--- src/rtl/sevenseg_reader_if.sv ---
// Observed seven-segment display bus, frame hand-off handshake and sticky status flags.
// The reader takes the slave view; whoever drives the display and consumes frames takes master.
interface sevenseg_reader_if #(
  parameter int NUM_DIGITS = 4
);
  logic [6:0]              seg_in;
  logic [NUM_DIGITS-1:0]   dig_sel;
  logic                    out_valid;
  logic                    out_ready;
  logic [4*NUM_DIGITS-1:0] out_digits;
  logic [2*NUM_DIGITS-1:0] out_kind;
  logic                    overrun;
  logic                    sel_err;

  modport master (
    output seg_in, dig_sel, out_ready,
    input  out_valid, out_digits, out_kind, overrun, sel_err
  );

  modport slave (
    input  seg_in, dig_sel, out_ready,
    output out_valid, out_digits, out_kind, overrun, sel_err
  );
endinterface

--- src/rtl/sevenseg_reader.sv ---
// Recovers nibbles from a multiplexed seven-segment display: debounces each digit dwell,
// inverse-maps the segment pattern, assembles one full scan into a frame and offers it on valid/ready.
module sevenseg_reader #(
  parameter int NUM_DIGITS    = 4,
  parameter int STABLE_CYCLES = 3
) (
  input  logic             clk,
  input  logic             rst,
  sevenseg_reader_if.slave bus
);
  localparam int               RUN_W   = $clog2(STABLE_CYCLES + 1);
  localparam logic [RUN_W-1:0] RUN_MAX = RUN_W'(STABLE_CYCLES);
  localparam logic [RUN_W-1:0] RUN_ARM = RUN_W'(STABLE_CYCLES - 1);
  localparam logic [1:0]       KIND_DEC   = 2'b00;
  localparam logic [1:0]       KIND_ERR   = 2'b01;
  localparam logic [1:0]       KIND_BLANK = 2'b10;
  localparam logic [1:0]       KIND_BAD   = 2'b11;

  logic [6:0]              r_seg;
  logic [6:0]              r_seg_prev;
  logic [NUM_DIGITS-1:0]   r_sel;
  logic [NUM_DIGITS-1:0]   r_sel_prev;
  logic [RUN_W-1:0]        r_run;
  logic [NUM_DIGITS-1:0]   r_seen;
  logic [3:0]              r_slot_nib  [NUM_DIGITS];
  logic [1:0]              r_slot_kind [NUM_DIGITS];
  logic                    r_out_valid;
  logic [4*NUM_DIGITS-1:0] r_out_digits;
  logic [2*NUM_DIGITS-1:0] r_out_kind;
  logic                    r_overrun;
  logic                    r_sel_err;

  logic                    w_same;
  logic                    w_sel_onehot;
  logic                    w_sel_multi;
  logic                    w_capture;
  logic                    w_frame_done;
  logic                    w_out_free;
  logic [RUN_W-1:0]        w_run_next;
  logic [3:0]              w_dec_nib;
  logic [1:0]              w_dec_kind;
  logic [4*NUM_DIGITS-1:0] w_frame_digits;
  logic [2*NUM_DIGITS-1:0] w_frame_kind;

  assign w_same       = (r_seg == r_seg_prev) && (r_sel == r_sel_prev);
  assign w_sel_onehot = (r_sel != '0) && ((r_sel & (r_sel - NUM_DIGITS'(1))) == '0);
  assign w_sel_multi  = (r_sel != '0) && !w_sel_onehot;
  // The run saturates, so stepping from STABLE_CYCLES-1 happens exactly once per dwell.
  assign w_capture    = w_same && (r_run == RUN_ARM) && w_sel_onehot;
  assign w_frame_done = &r_seen;
  assign w_out_free   = !r_out_valid || bus.out_ready;

  always_comb begin
    w_run_next = RUN_W'(1);
    if (w_same) begin
      if (r_run == RUN_MAX) begin
        w_run_next = RUN_MAX;
      end else begin
        w_run_next = r_run + RUN_W'(1);
      end
    end
  end

  always_comb begin
    w_dec_nib  = 4'h0;
    w_dec_kind = KIND_BAD;
    case (r_seg)
      7'b1110111: begin w_dec_nib = 4'd0; w_dec_kind = KIND_DEC; end
      7'b0010010: begin w_dec_nib = 4'd1; w_dec_kind = KIND_DEC; end
      7'b1011101: begin w_dec_nib = 4'd2; w_dec_kind = KIND_DEC; end
      7'b1011011: begin w_dec_nib = 4'd3; w_dec_kind = KIND_DEC; end
      7'b0111010: begin w_dec_nib = 4'd4; w_dec_kind = KIND_DEC; end
      7'b1101011: begin w_dec_nib = 4'd5; w_dec_kind = KIND_DEC; end
      7'b1101111: begin w_dec_nib = 4'd6; w_dec_kind = KIND_DEC; end
      7'b1010010: begin w_dec_nib = 4'd7; w_dec_kind = KIND_DEC; end
      7'b1111111: begin w_dec_nib = 4'd8; w_dec_kind = KIND_DEC; end
      7'b1111011: begin w_dec_nib = 4'd9; w_dec_kind = KIND_DEC; end
      // The decoder shows every value 10..15 as the same 'E' glyph.
      7'b1101101: begin w_dec_nib = 4'hE; w_dec_kind = KIND_ERR; end
      7'b0000000: begin w_dec_nib = 4'h0; w_dec_kind = KIND_BLANK; end
      default: ;
    endcase
  end

  always_ff @(posedge clk) begin
    if (rst) begin
      r_seg      <= '0;
      r_seg_prev <= '0;
      r_sel      <= '0;
      r_sel_prev <= '0;
      r_run      <= '0;
    end else begin
      r_seg      <= bus.seg_in;
      r_sel      <= bus.dig_sel;
      r_seg_prev <= r_seg;
      r_sel_prev <= r_sel;
      r_run      <= w_run_next;
    end
  end

  always_ff @(posedge clk) begin
    if (rst) begin
      for (int i = 0; i < NUM_DIGITS; i++) begin
        r_slot_nib[i]  <= '0;
        r_slot_kind[i] <= '0;
      end
    end else if (w_capture) begin
      for (int i = 0; i < NUM_DIGITS; i++) begin
        if (r_sel[i]) begin
          r_slot_nib[i]  <= w_dec_nib;
          r_slot_kind[i] <= w_dec_kind;
        end
      end
    end
  end

  for (genvar gi = 0; gi < NUM_DIGITS; gi++) begin : g_pack
    assign w_frame_digits[4*gi +: 4] = r_slot_nib[gi];
    assign w_frame_kind[2*gi +: 2]   = r_slot_kind[gi];
  end

  always_ff @(posedge clk) begin
    if (rst) begin
      r_seen       <= '0;
      r_out_valid  <= 1'b0;
      r_out_digits <= '0;
      r_out_kind   <= '0;
      r_overrun    <= 1'b0;
      r_sel_err    <= 1'b0;
    end else begin
      r_seen <= (w_frame_done ? '0 : r_seen) | (w_capture ? r_sel : '0);
      if (w_sel_multi) begin
        r_sel_err <= 1'b1;
      end
      // A frame completing while the consumer accepts the previous one loads without a bubble.
      if (w_frame_done && w_out_free) begin
        r_out_valid  <= 1'b1;
        r_out_digits <= w_frame_digits;
        r_out_kind   <= w_frame_kind;
      end else begin
        if (w_frame_done) begin
          r_overrun <= 1'b1;
        end
        if (r_out_valid && bus.out_ready) begin
          r_out_valid <= 1'b0;
        end
      end
    end
  end

  assign bus.out_valid  = r_out_valid;
  assign bus.out_digits = r_out_digits;
  assign bus.out_kind   = r_out_kind;
  assign bus.overrun    = r_overrun;
  assign bus.sel_err    = r_sel_err;
endmodule

--- src/flat_wrapper.sv ---
// flat-port wrapper written by rule: the top's interface ports become plain ports
module sevenseg_reader_flat 
#(
  parameter int NUM_DIGITS    = 4,
  parameter int STABLE_CYCLES = 3
)
  (clk, rst, bus_seg_in, bus_dig_sel, bus_out_ready, bus_out_valid, bus_out_digits, bus_out_kind, bus_overrun, bus_sel_err);
  sevenseg_reader_if #(.NUM_DIGITS(NUM_DIGITS)) bus_i ();
  input  logic clk;
  input  logic rst;
  input wire logic [$bits(bus_i.seg_in)-1:0] bus_seg_in;
  input wire logic [$bits(bus_i.dig_sel)-1:0] bus_dig_sel;
  input wire logic [$bits(bus_i.out_ready)-1:0] bus_out_ready;
  output wire logic [$bits(bus_i.out_valid)-1:0] bus_out_valid;
  output wire logic [$bits(bus_i.out_digits)-1:0] bus_out_digits;
  output wire logic [$bits(bus_i.out_kind)-1:0] bus_out_kind;
  output wire logic [$bits(bus_i.overrun)-1:0] bus_overrun;
  output wire logic [$bits(bus_i.sel_err)-1:0] bus_sel_err;
  assign bus_i.seg_in = bus_seg_in;
  assign bus_i.dig_sel = bus_dig_sel;
  assign bus_i.out_ready = bus_out_ready;
  assign bus_out_valid = bus_i.out_valid;
  assign bus_out_digits = bus_i.out_digits;
  assign bus_out_kind = bus_i.out_kind;
  assign bus_overrun = bus_i.overrun;
  assign bus_sel_err = bus_i.sel_err;
  sevenseg_reader #(.NUM_DIGITS(NUM_DIGITS), .STABLE_CYCLES(STABLE_CYCLES)) u_core (.clk(clk), .rst(rst), .bus(bus_i));
endmodule
--- config.mk ---
export PLATFORM = ihp-sg13g2
export DESIGN_NAME = sevenseg_reader_flat
export DESIGN_NICKNAME = d
export VERILOG_FILES = /design/src/rtl/sevenseg_reader_if.sv /design/src/rtl/sevenseg_reader.sv /design/src/flat_wrapper.sv
export SDC_FILE = /design/constraint.sdc
export NUM_CORES = 1
export LEC_CHECK = 0
export BUFFER_PORTS_ARGS = -buffer_cell sg13g2_buf_2
export CAP_MARGIN = 20
export CELL_PAD_IN_SITES_DETAIL_PLACEMENT = 2
export CELL_PAD_IN_SITES_GLOBAL_PLACEMENT = 2
export CORE_MARGIN = 35
export CORE_UTILIZATION = 36
export CTS_BUF_LIST = sg13g2_buf_16
export DETAILED_ROUTE_END_ITERATION = 8
export PLACE_DENSITY_LB_ADDON = 0.1
export SYNTH_ARGS = -nofsm -noshare
export SYNTH_HDL_FRONTEND = slang
export SYNTH_SLANG_ARGS = --single-unit
--- constraint.sdc ---
create_clock -name clk -period 2.1 [get_ports clk]
set_input_delay 0.105 -clock clk [delete_from_list [all_inputs] [get_ports clk]]
set_output_delay 0.105 -clock clk [all_outputs]
set_load 0.05 [all_outputs]
==> key figures, run 1 <==
Clock tree
  – Post_cts resized: 0
  – TritonCTS clock tree: done
  – Clock-pin slew on the worst setup and hold paths: about 20 ps
  – Worst-Skew Late Latency: between 200 and 250 ps
  – Clock sinks: 79
  – Clock tree buffer depth: 2
  – CTS buffer count: 17
  – Post-CTS Setup Inserts: 0
  – Root Buffer: buf_16
  – CTS Hold Buffers Added: 0
  – H-tree Lvls: 4

Finish
  – Share of cells above drive strength 1: between 10% and 20%
  – Nets: approximately 540
  – Antenna cell count: 0
  – Most common cell after layout, fill and taps aside: nand2_1
  – Most frequent cells in the layout: nand2_1 (80), dfrbpq_1 (79), tiehi (79)
  – Layout area overhead: 25.1%

STA
  – Setup Skew: between 8 and 9 ps
  – Final setup fails: 0
  – RSZ-0062 raised after global routing: false
  – Max-fanout violation count: 1
  – Fin. Hold Viols: 0
  – Actual slew at the worst max-slew pin: between 400 and 500 ps
  – Final hold slack: ~44 ps
  – Min Tclk post-route: around 1600 ps
  – Final Max Tran Viols: 0
  – Max Freq: about 630 MHz
  – Setup TNS: 0 ps
  – Relative slew slack: between 80 and 90%
  – Fin crit share: between 70% and 80%

GRT
  – Vias in the first global route: between 3,000 and 4,000
  – Gr usage total: 4.35%
  – Initial antenna violation count: 0
  – GRT overflow: 0
  – First-pass GRT wire length: roughly 21,000 um
  – Pin count of the biggest net entering global routing: 17

Worst setup path
  – Critical Path RT: 2190 ps
  – Launch point of the worst reg-to-reg path: u_core.r_sel[2]
  – Worst Path Max Fanout: 8
  – FF-to-FF path depth: 7
  – Crit. End Element: register
  – Crit start category: register
  – Crit Path Class: reg -> reg
  – Worst r2r dst: u_core.r_slot_kind[0][1]
  – Arrival @ worst endpoint: 1670 ps
  – Source of the critical timing path: u_core.r_sel[2]
  – Flop2flop setup slack: 520 ps

Synth
  – Yosys warnings: 1
  – Cells after Synth: ~380
  – Seq/Total Area, Yosys: 57.9%
  – Synthesized flop and latch total: 79
  – Avg Inst Size Synth: 17.4 um2
  – Synthesized cell area: roughly 0.0067 mm2
  – Synth cell types: 31

Worst hold path
  – Worst Hold Endpoint: u_core.r_seg[0]
  – Hold path cells: 2
  – HP Start: bus_seg_in[0]
  – Hold Crit Class: in -> reg

Floorplanning
  – IO Count: between 40 and 50
  – Die H: between 200 and 250 um
  – Die Wd: around 210 um
  – Row cnt: 35
  – Tapcells: 0
  – Initial Utilization: between 30% and 40%
  – Full die area: about 0.043 mm2
  – Core area: ~0.018 mm2

Placed design
  – Port Buffer Count: 40
  – Detailed Place HPWL: slightly above 10,000 um
  – Final GP Congestion: roughly 0.5

Status
  – Failing checks: fanout limit
  – Status: finished with violations

Job
  – Max-cap violations: 0

Routing
  – # DRC: 0
  – Drt via density: 5.32
  – ANT nets after route: 0
  – DR WL/cell: ~25 um
  – Metal2 WL: 7680 um
  – Iteration-0 DRC Markers: 78
  – TritonRoute pass-1 iters: 4
  – Metal3 wire length: between 5000 and 6000 um
  – Drt total wl: ~13,000 um
  – DR vias: approximately 2,800
  – Routed wl Metal4: approximately 59 um

Power
  – Maximum vdd drop: approximately 0.0055 V
  – Part of the power in registers: a little over half
  – Power per cell area: approximately 460 mW/mm2
  – Clk pwr share: between 40% and 50%
  – Sw frac: roughly 15%
  – Static Leak: 627 nW
  – Internal power: 3.28 mW
  – Sw power: approximately 600 uW
  – Comb pwr share: between 3 and 4%
[layout make-up]
cell class	count	area (um2)
clock buffers	17	771
fillers	1162	9610
flip-flops and latches	79	3870
clock inverters	1	5.44
multi-input cells	269	2520
inverters	7	38.1
tie cells	79	573
repair buffers	70	581
[synth_stat cells]
| cell | instances | area [um2] |
|---|---|---|
| nand2_1 | 80 | 581 |
| dfrbpq_1 | 79 | 3870 |
| a21oi_1 | 45 | 408 |
| nor2b_1 | 24 | 218 |
| buf_1 | 20 | 145 |
| nor2_1 | 17 | 123 |
| o21ai_1 | 14 | 127 |
| nand2b_1 | 11 | 99.8 |
| nand3b_1 | 9 | 114 |
| nand4_1 | 9 | 98.0 |
| nor4_1 | 9 | 98.0 |
| and2_1 | 8 | 72.6 |
| xor2_1 | 8 | 116 |
| a21o_1 | 7 | 88.9 |
| inv_1 | 7 | 38.1 |
| and4_1 | 5 | 72.6 |
| buf_2 | 5 | 45.4 |
| xnor2_1 | 5 | 72.6 |
| a21oi_2 | 3 | 43.5 |
| a22oi_1 | 2 | 21.7 |
| buf_4 | 2 | 29.0 |
| mux2_1 | 2 | 36.3 |
| nand3_1 | 2 | 18.1 |
| nor3_1 | 2 | 18.1 |
| nor3_2 | 2 | 32.7 |
| or2_1 | 2 | 18.1 |
| and3_1 | 1 | 12.7 |
| buf_8 | 1 | 23.6 |
| nor4_2 | 1 | 21.8 |
| or2_2 | 1 | 10.9 |
| tiehi | 1 | 7.26 |
[worst max-delay path by stage]
stage,end,depth (start not counted),slack [ps]
2_1_floorplan,u_core.r_slot_nib[1][1],7,850
3_3_place_gp,u_core.r_slot_nib[1][3],6,550
3_5_place_dp,u_core.r_slot_nib[1][3],6,530
4_1_cts,u_core.r_slot_nib[1][0],6,500
5_1_grt,u_core.r_slot_nib[0][2],7,350
6_report,u_core.r_slot_kind[0][1],7,520
[critical path, cell delays in order, from the launching register on]
cell      delay [ps]
dfrbpq_1         230
buf_1            150
xor2_1           110
nor4_2           170
buf_1            180
nand4_1          420
nand3b_1         130
o21ai_1           60
[registers in the layout (all words and copies together) (netlist names), 2 cells and up]
register / count
bus_out_digits: 16
u_core.r_slot_nib: 16
bus_out_kind: 8
u_core.r_slot_kind: 8
u_core.r_seg: 7
u_core.r_seg_prev: 7
u_core.r_seen: 4
u_core.r_sel: 4
u_core.r_sel_prev: 4
u_core.r_run: 2
[metrics by stage]
stage | power [mW] | utilization (%) | setup WS [ps] | cells | cell area, um2
after floorplan | 2.18 | - | 854 | 462 | 7250
after global placement | 2.21 | 42.2 | 546 | 504 | 7590
after detailed placement | 2.22 | 42.2 | 526 | 504 | 7590
after CTS | 3.90 | 46.5 | 502 | 522 | 8360
after global routing | 3.97 | 46.5 | 352 | 522 | 8360
final | 3.87 | 46.5 | 518 | 522 | 8360
[layer usage]
layer	vias to the layer above	share of wire, %	track usage [%]
Metal5	-	0	0
Metal2	1218	58	11.5
Metal4	0	0.45	0
Metal1	1543	-	-
Metal3	17	41	6.42
[power groups by stage]
stage / logic [mW] / clock network, mW / registers (mW)
after floorplan: 0.0988 / 0 / 2.08
final: 0.129 / 1.67 / 2.07
after CTS: 0.128 / 1.70 / 2.07
after global placement: 0.124 / 0 / 2.09
after global routing: 0.145 / 1.75 / 2.07
after detailed placement: 0.127 / 0 / 2.09
[cells by family (layout without fill, tap and decap cells)]
group / after synthesis / in the layout / synth area share [%]
AOI/OAI and AO/OA: 71 / 71 / 10.3
xor gates and xnor gates: 13 / 13 / 2.82
buffers and inverters: 35 / 95 / 4.21
DFF: 79 / 79 / 57.9
muxes: 2 / 2 / 0.543
other: 1 / 79 / 0.109
and+or+nand+nor: 183 / 183 / 24.1
(Power assumes the default switching activity.)
==> run 2, diff against run 1 <==
==> constraint.sdc (replaced) <==
create_clock -name clk -period 1.6 [get_ports clk]
set_input_delay 0.08 -clock clk [delete_from_list [all_inputs] [get_ports clk]]
set_output_delay 0.08 -clock clk [all_outputs]
set_load 0.05 [all_outputs]
==> run 2 against run 1 <==
Core utilization grew 0.81 points. Combinational power grew 36%. Power grew 31%. Sequential cell count is the same. Clock power grew 31%. Sequential power grew 31%. Critical path depth is the same. Via count grew 2.4%. Largest power group unchanged. Wire length grew 1.9%. The flow still finishes with violations (fanout limit). Worst setup slack lost 320 ps. Final area grew 1.7%.
==> key figures, run 2 (same netlist as run 1, synthesis figures left out) <==
Status
  – Status: finished with violations
  – Failing checks: fanout limit

Finish
  – Most frequent cells in the layout: nand2_1 (80), dfrbpq_1 (79), tiehi (79)
  – Most common cell after layout, fill and taps aside: nand2_1
  – Core Util, Final: 47.3% (+0.81 points)
  – Layout Cell Area excl Fill: 0.00851 mm2 (+1.7%)
  – Nets: 548 (+2.0%)
  – Layout area overhead: 27.3%
  – Share of cells above drive strength 1: 12.9% (+0.69 points)
  – Filler cells: 1,158 (-0.34%)
  – Antenna cell count: 0 (unchanged)

Clock tree
  – Post_cts resized: 0 (unchanged)
  – H-tree Lvls: 4 (unchanged)
  – Clock-pin slew on the worst setup and hold paths: 20 ps (about the same)
  – Clock tree buffer depth: 2 (unchanged)
  – TritonCTS clock tree: done
  – CTS buffer count: 17 (unchanged)
  – Root Buffer: buf_16
  – Clock sinks: 79 (unchanged)
  – Worst-Skew Late Latency: 220 ps (about the same)

GRT
  – First-pass GRT wire length: 21,100 um (+1.0%)
  – GRT overflow: 0 (unchanged)
  – Initial antenna violation count: 0 (unchanged)
  – Gr usage total: 4.37% (+0.023 points)
  – Vias in the first global route: 3,150 (+3.0%)
  – Pin count of the biggest net entering global routing: 17 (unchanged)

Power
  – Power per cell area: 597 mW/mm2 (+29%)
  – Maximum vdd drop: 0.00844 V (+53%)
  – Static Leak: 620 nW (-1.1%)

STA
  – Final Max Tran Viols: 0 (unchanged)
  – Post-route setup slack: 193 ps (-324 ps)
  – Fin. Hold Viols: 0 (unchanged)
  – Final setup fails: 0 (unchanged)
  – Min Tclk post-route: 1410 ps (-176 ps)
  – Actual slew at the worst max-slew pin: 375 ps (-76.6 ps)
  – RSZ-0062 raised after global routing: false
  – Relative slew slack: 85.1% (+3.1 points)
  – Max-fanout violation count: 1 (unchanged)
  – Fin crit share: 87.9% (+13 points)
  – Setup Skew: 15.2 ps (+6.59 ps)
  – Setup TNS: 0 ps (unchanged)
  – Final hold slack: 23.9 ps (-20.3 ps)
  – Max Freq: 711 MHz (+12%)

Routing
  – TritonRoute pass-1 iters: 4 (unchanged)
  – Metal3 wire length: 5380 um (-1.5%)
  – DR WL/cell: 25.2 um (-0.19%)
  – Metal2 WL: 7880 um (+2.6%)
  – Drt via density: 5.34 (+0.26%)
  – ANT nets after route: 0 (unchanged)
  – Iteration-0 DRC Markers: 77 (-1.3%)
  – Drt total wl: 13,500 um (+1.9%)
  – DR vias: 2,844 (+2.4%)
  – # DRC: 0 (unchanged)
  – Routed wl Metal4: 194 um (+230%)

Floorplanning
  – Die H: 206 um (unchanged)
  – Die Wd: 206 um (unchanged)
  – Full die area: 0.0425 mm2 (unchanged)
  – IO Count: 41 (unchanged)
  – Core area: 0.0180 mm2 (unchanged)
  – Initial Utilization: 37.2% (unchanged)
  – Row cnt: 35 (unchanged)
  – Tapcells: 0 (unchanged)

Placed design
  – Pre-CTS setup slack: 202 ps (-324 ps)
  – Dpl cell area: 0.00767 mm2 (+1.1%)
  – Port Buffer Count: 40 (unchanged)
  – Detailed Place HPWL: 10,600 um (+4.2%)
  – Final GP Congestion: 0.494 (-0.40%)

Worst setup path
  – Crit. End Element: register
  – Worst Path Max Fanout: 8 (unchanged)
  – CP Buf/Inv Count: 2 (unchanged)
  – Critical Path RT: 1690 ps (-500 ps)
  – Crit start category: register
  – Crit path top cell by count: buf_1
  – Slowest-stage cell, CP: and4_1
  – Delay-heaviest family, CP: simple AND/OR/NAND/NOR gates
  – Crit Path Class: reg -> reg
  – Arrival @ worst endpoint: 1500 ps (-170 ps)
  – Worst path cell trace: xnor2_1, and4_1, nand4_1, buf_1, buf_1, nand2b_1, a21oi_2
  – CP peak stage delay: 280 ps (-140 ps)

Job
  – Max-cap violations: 0 (unchanged)

Worst hold path
  – Hold Crit Class: in -> reg
-- run 2: changes by cell type in the layout (fill, tap and decap cells not counted), sizes merged --
cell,change
buf,+7
dlygate4sd3,+4
-- run 2: cell type report --
| type | instances | area, um2 | area share, % |
|---|---|---|---|
| sequential | 79 | 3870 | 45.5 |
| tie | 79 | 573 | 6.74 |
| multi-input combinational | 269 | 2520 | 29.7 |
| timing repair buffer | 81 | 726 | 8.53 |
| clock inverter | 1 | 5.44 | 0.0640 |
| inverter | 7 | 38.1 | 0.448 |
| clock buffer | 17 | 771 | 9.06 |
-- run 2: timing repair --
item / in CTS / in global routing
endpoints found under the hold margin: 0 / 4
setup buffers: 0 / 0
hold buffers: 0 / 4
-- run 2: where the power goes --
group,switching [mW],internal (mW)
Combinational,0.106,0.0692
Clock,0.651,1.53
Sequential,0.0174,2.70
-- run 2: through the flow --
step / total power [mW] / cells
floorplan: 2.86 / 462
global placement: 2.90 / 511
detailed placement: 2.91 / 511
CTS: 5.12 / 529
global route: 5.22 / 533
finish: 5.08 / 533
-- run 2: final timing paths --
path                      startpoint                      end  slack, ps  depth (start not counted)
setup / recovery     u_core.r_seg[0]  u_core.r_slot_nib[1][0]        190                          7
hold reg to reg   u_core.bus.overrun       u_core.bus.overrun        280                          2
hold / removal         bus_seg_in[6]          u_core.r_seg[6]         20                          2
setup reg to reg     u_core.r_seg[0]  u_core.r_slot_nib[1][0]        190                          7
-- run 2: metal layers --
| metal | vias to the layer above | track usage [%] | share of wire, % |
|---|---|---|---|
| Metal5 | - | 0 | 0 |
| Metal4 | 0 | 0 | 1.4 |
| Metal3 | 28 | 6.52 | 40 |
| Metal2 | 1248 | 11.5 | 59 |
| Metal1 | 1568 | - | - |
==> run 3, diff against run 2 <==
--- a/config.mk
+++ b/config.mk
@@ -12,8 +12,10 @@
 export CORE_MARGIN = 35
 export CORE_UTILIZATION = 36
 export CTS_BUF_LIST = sg13g2_buf_16
+export CTS_CLUSTER_SIZE = 7
 export DETAILED_ROUTE_END_ITERATION = 8
 export PLACE_DENSITY_LB_ADDON = 0.1
+export REMOVE_ABC_BUFFERS = 1
 export SYNTH_ARGS = -nofsm -noshare
 export SYNTH_HDL_FRONTEND = slang
 export SYNTH_SLANG_ARGS = --single-unit
==> run 3 against run 2 <==
The run still ends with fanout limit unresolved. Non-clock buffer count fell by 3. Sequential cell count unchanged. Die area did not move. Critical path type unchanged.
==> key figures, run 3 (same netlist as run 1, synthesis figures left out) <==
Status
  – Status: finished with violations
  – Failing checks: fanout limit

STA
  – Setup TNS: 0 ps (unchanged)
  – Final Max Tran Viols: 0 (unchanged)
  – RSZ-0062 raised after global routing: false
  – Max-fanout violation count: 1 (unchanged)
  – Fin. Hold Viols: 0 (unchanged)
  – Setup Skew: 5.02 ps (-10.2 ps)
  – Final setup fails: 0 (unchanged)
  – Max Freq: 695 MHz (-2.2%)
  – Min Tclk post-route: 1440 ps (+31.3 ps)
  – Fin crit share: 89.9% (+2.0 points)
  – Actual slew at the worst max-slew pin: 349 ps (-25.1 ps)
  – Relative slew slack: 86.1% (+1.0 points)
  – Post-route setup slack: 162 ps (-31.3 ps)

Finish
  – Most frequent cells in the layout: nand2_1 (80), dfrbpq_1 (79), tiehi (79)
  – FF/Latch Area: 0.00387 mm2 (unchanged)
  – Nets: 545 (-0.55%)
  – Layout area overhead: 26.0%
  – Filler cells: 1,178 (+1.7%)
  – Most common cell after layout, fill and taps aside: nand2_1
  – Multi-input logic area: 0.00252 mm2 (unchanged)
  – Antenna cell count: 0 (unchanged)
  – Share of cells above drive strength 1: 12.3% (-0.68 points)

Floorplanning
  – Die Wd: 206 um (unchanged)
  – Die H: 206 um (unchanged)
  – Core area: 0.0180 mm2 (unchanged)
  – Full die area: 0.0425 mm2 (unchanged)
  – Tapcells: 0 (unchanged)
  – IO Count: 41 (unchanged)
  – Initial Utilization: 37.2% (unchanged)
  – Row cnt: 35 (unchanged)

Worst setup path
  – Arrival @ worst endpoint: 1520 ps (+20 ps)
  – CP Buf/Inv Count: 1 (-1)
  – Crit Path Class: reg -> reg
  – Source of the critical timing path: u_core.r_seg[0]
  – Worst path cell trace: xnor2_1, and4_1, nand4_1, buf_1, nand2b_1, a21oi_2
  – Worst Path Max Fanout: 8 (unchanged)
  – Critical Path RT: 1690 ps (about the same)
  – Launch point of the worst reg-to-reg path: u_core.r_seg[0]
  – Slowest-stage cell, CP: dfrbpq_1
  – Delay-heaviest family, CP: simple AND/OR/NAND/NOR gates
  – CP peak stage delay: 280 ps (about the same)
  – Crit start category: register
  – Crit. End Element: register

Routing
  – # DRC: 0 (unchanged)
  – ANT nets after route: 0 (unchanged)
  – Drt via density: 5.37 (+0.64%)
  – Routed wl Metal4: 135 um (-30%)
  – Top layer in use: Metal4
  – Metal2 WL: 7710 um (-2.2%)
  – Metal3 wire length: 5680 um (+5.6%)
  – Drt total wl: 13,500 um (+0.52%)
  – Iteration-0 DRC Markers: 72 (-6.5%)
  – DR WL/cell: 25.5 um (+1.1%)
  – DR vias: 2,846 (+0.070%)
  – TritonRoute pass-1 iters: 5 (+1)

Job
  – Max-cap violations: 0 (unchanged)

Clock tree
  – Clock-pin slew on the worst setup and hold paths: 20 ps (about the same)
  – Clock sinks: 79 (unchanged)
  – CTS Hold Buffers Added: 0 (unchanged)
  – CTS buffer count: 17 (unchanged)
  – Root Buffer: buf_16
  – Worst-Skew Late Latency: 210 ps (about the same)
  – TritonCTS clock tree: done
  – Post_cts resized: 0 (unchanged)
  – Clock tree buffer depth: 2 (unchanged)
  – H-tree Lvls: 4 (unchanged)
  – Post-CTS Setup Inserts: 0 (unchanged)

Power
  – Static Leak: 622 nW (+0.29%)
  – Maximum vdd drop: 0.00906 V (+7.3%)
  – Power per cell area: 602 mW/mm2 (+0.88%)

GRT
  – GRT overflow: 0 (unchanged)
  – Initial antenna violation count: 0 (unchanged)
  – First-pass GRT wire length: 21,400 um (+1.3%)
  – Vias in the first global route: 3,270 (+3.8%)
  – Pin count of the biggest net entering global routing: 17 (unchanged)
  – Gr usage total: 4.41% (+0.041 points)

Placed design
  – Pre-CTS setup slack: 173 ps (-29.5 ps)
  – Final GP Congestion: 0.484 (-2.0%)
  – Detailed Place HPWL: 10,600 um (-0.51%)
  – Port Buffer Count: 40 (unchanged)

Worst hold path
  – HP Start: bus_seg_in[2]
  – Hold Crit Class: in -> reg
-- run 3: cell types whose count changed in the layout (fill, tap and decap cells not counted) --
cell / change
buf_1: +5
buf_2: -2
buf_4: -1
buf_8: -1
dlygate4sd3_1: -4
-- run 3: metal layers --
metal   vias to the layer above  global-route usage [%]
Metal5                        -                       0
Metal2                     1264                    11.3
Metal3                       14                    6.81
Metal1                     1568                       -
Metal4                        0                       0
-- run 3: worst paths after layout --
check	slack [ps]	end	cells past startpoint
worst min register to register	300	u_core.r_slot_nib[2][3]	2
worst max-delay path	160	u_core.r_slot_nib[1][3]	6
worst max register to register	160	u_core.r_slot_nib[1][3]	6
worst min-delay path	20	u_core.r_seg[2]	2
-- run 3: power breakdown --
group,internal (mW),switching (mW)
logic,0.0644,0.109
clock network,1.53,0.648
registers,2.71,0.0152
total,4.30,0.772
-- run 3: final cells by class --
cell class                      instances  share of cell area (%)
Clock buffer                           17                    9.16
Clock inverter                          1                  0.0646
Inverter                                7                   0.452
Multi-Input combinational cell        269                    30.0
Sequential cell                        79                    46.0
Tie cell                               79                    6.81
Timing Repair Buffer                   78                    7.60
-- run 3: worst reg2reg max path, stage by stage (launching register included) --
cell and delay [ps]:
dfrbpq_1 280, xnor2_1 150, and4_1 280, nand4_1 210
buf_1 180, nand2b_1 130, a21oi_2 80
-- run 3: per-stage QoR --
stage | utilization [%] | instances | area, um2 | power (mW) | hold WS, ps
6_report | 46.9 | 530 | 8420 | 5.07 | 16.9
5_1_grt | 46.9 | 530 | 8420 | 5.21 | 1.28
4_1_cts | 46.9 | 530 | 8420 | 5.11 | 4.70
3_5_place_dp | 42.5 | 512 | 7650 | 2.91 | 237
3_3_place_gp | 42.5 | 512 | 7650 | 2.91 | 234
2_1_floorplan | - | 434 | 7010 | 2.84 | 130
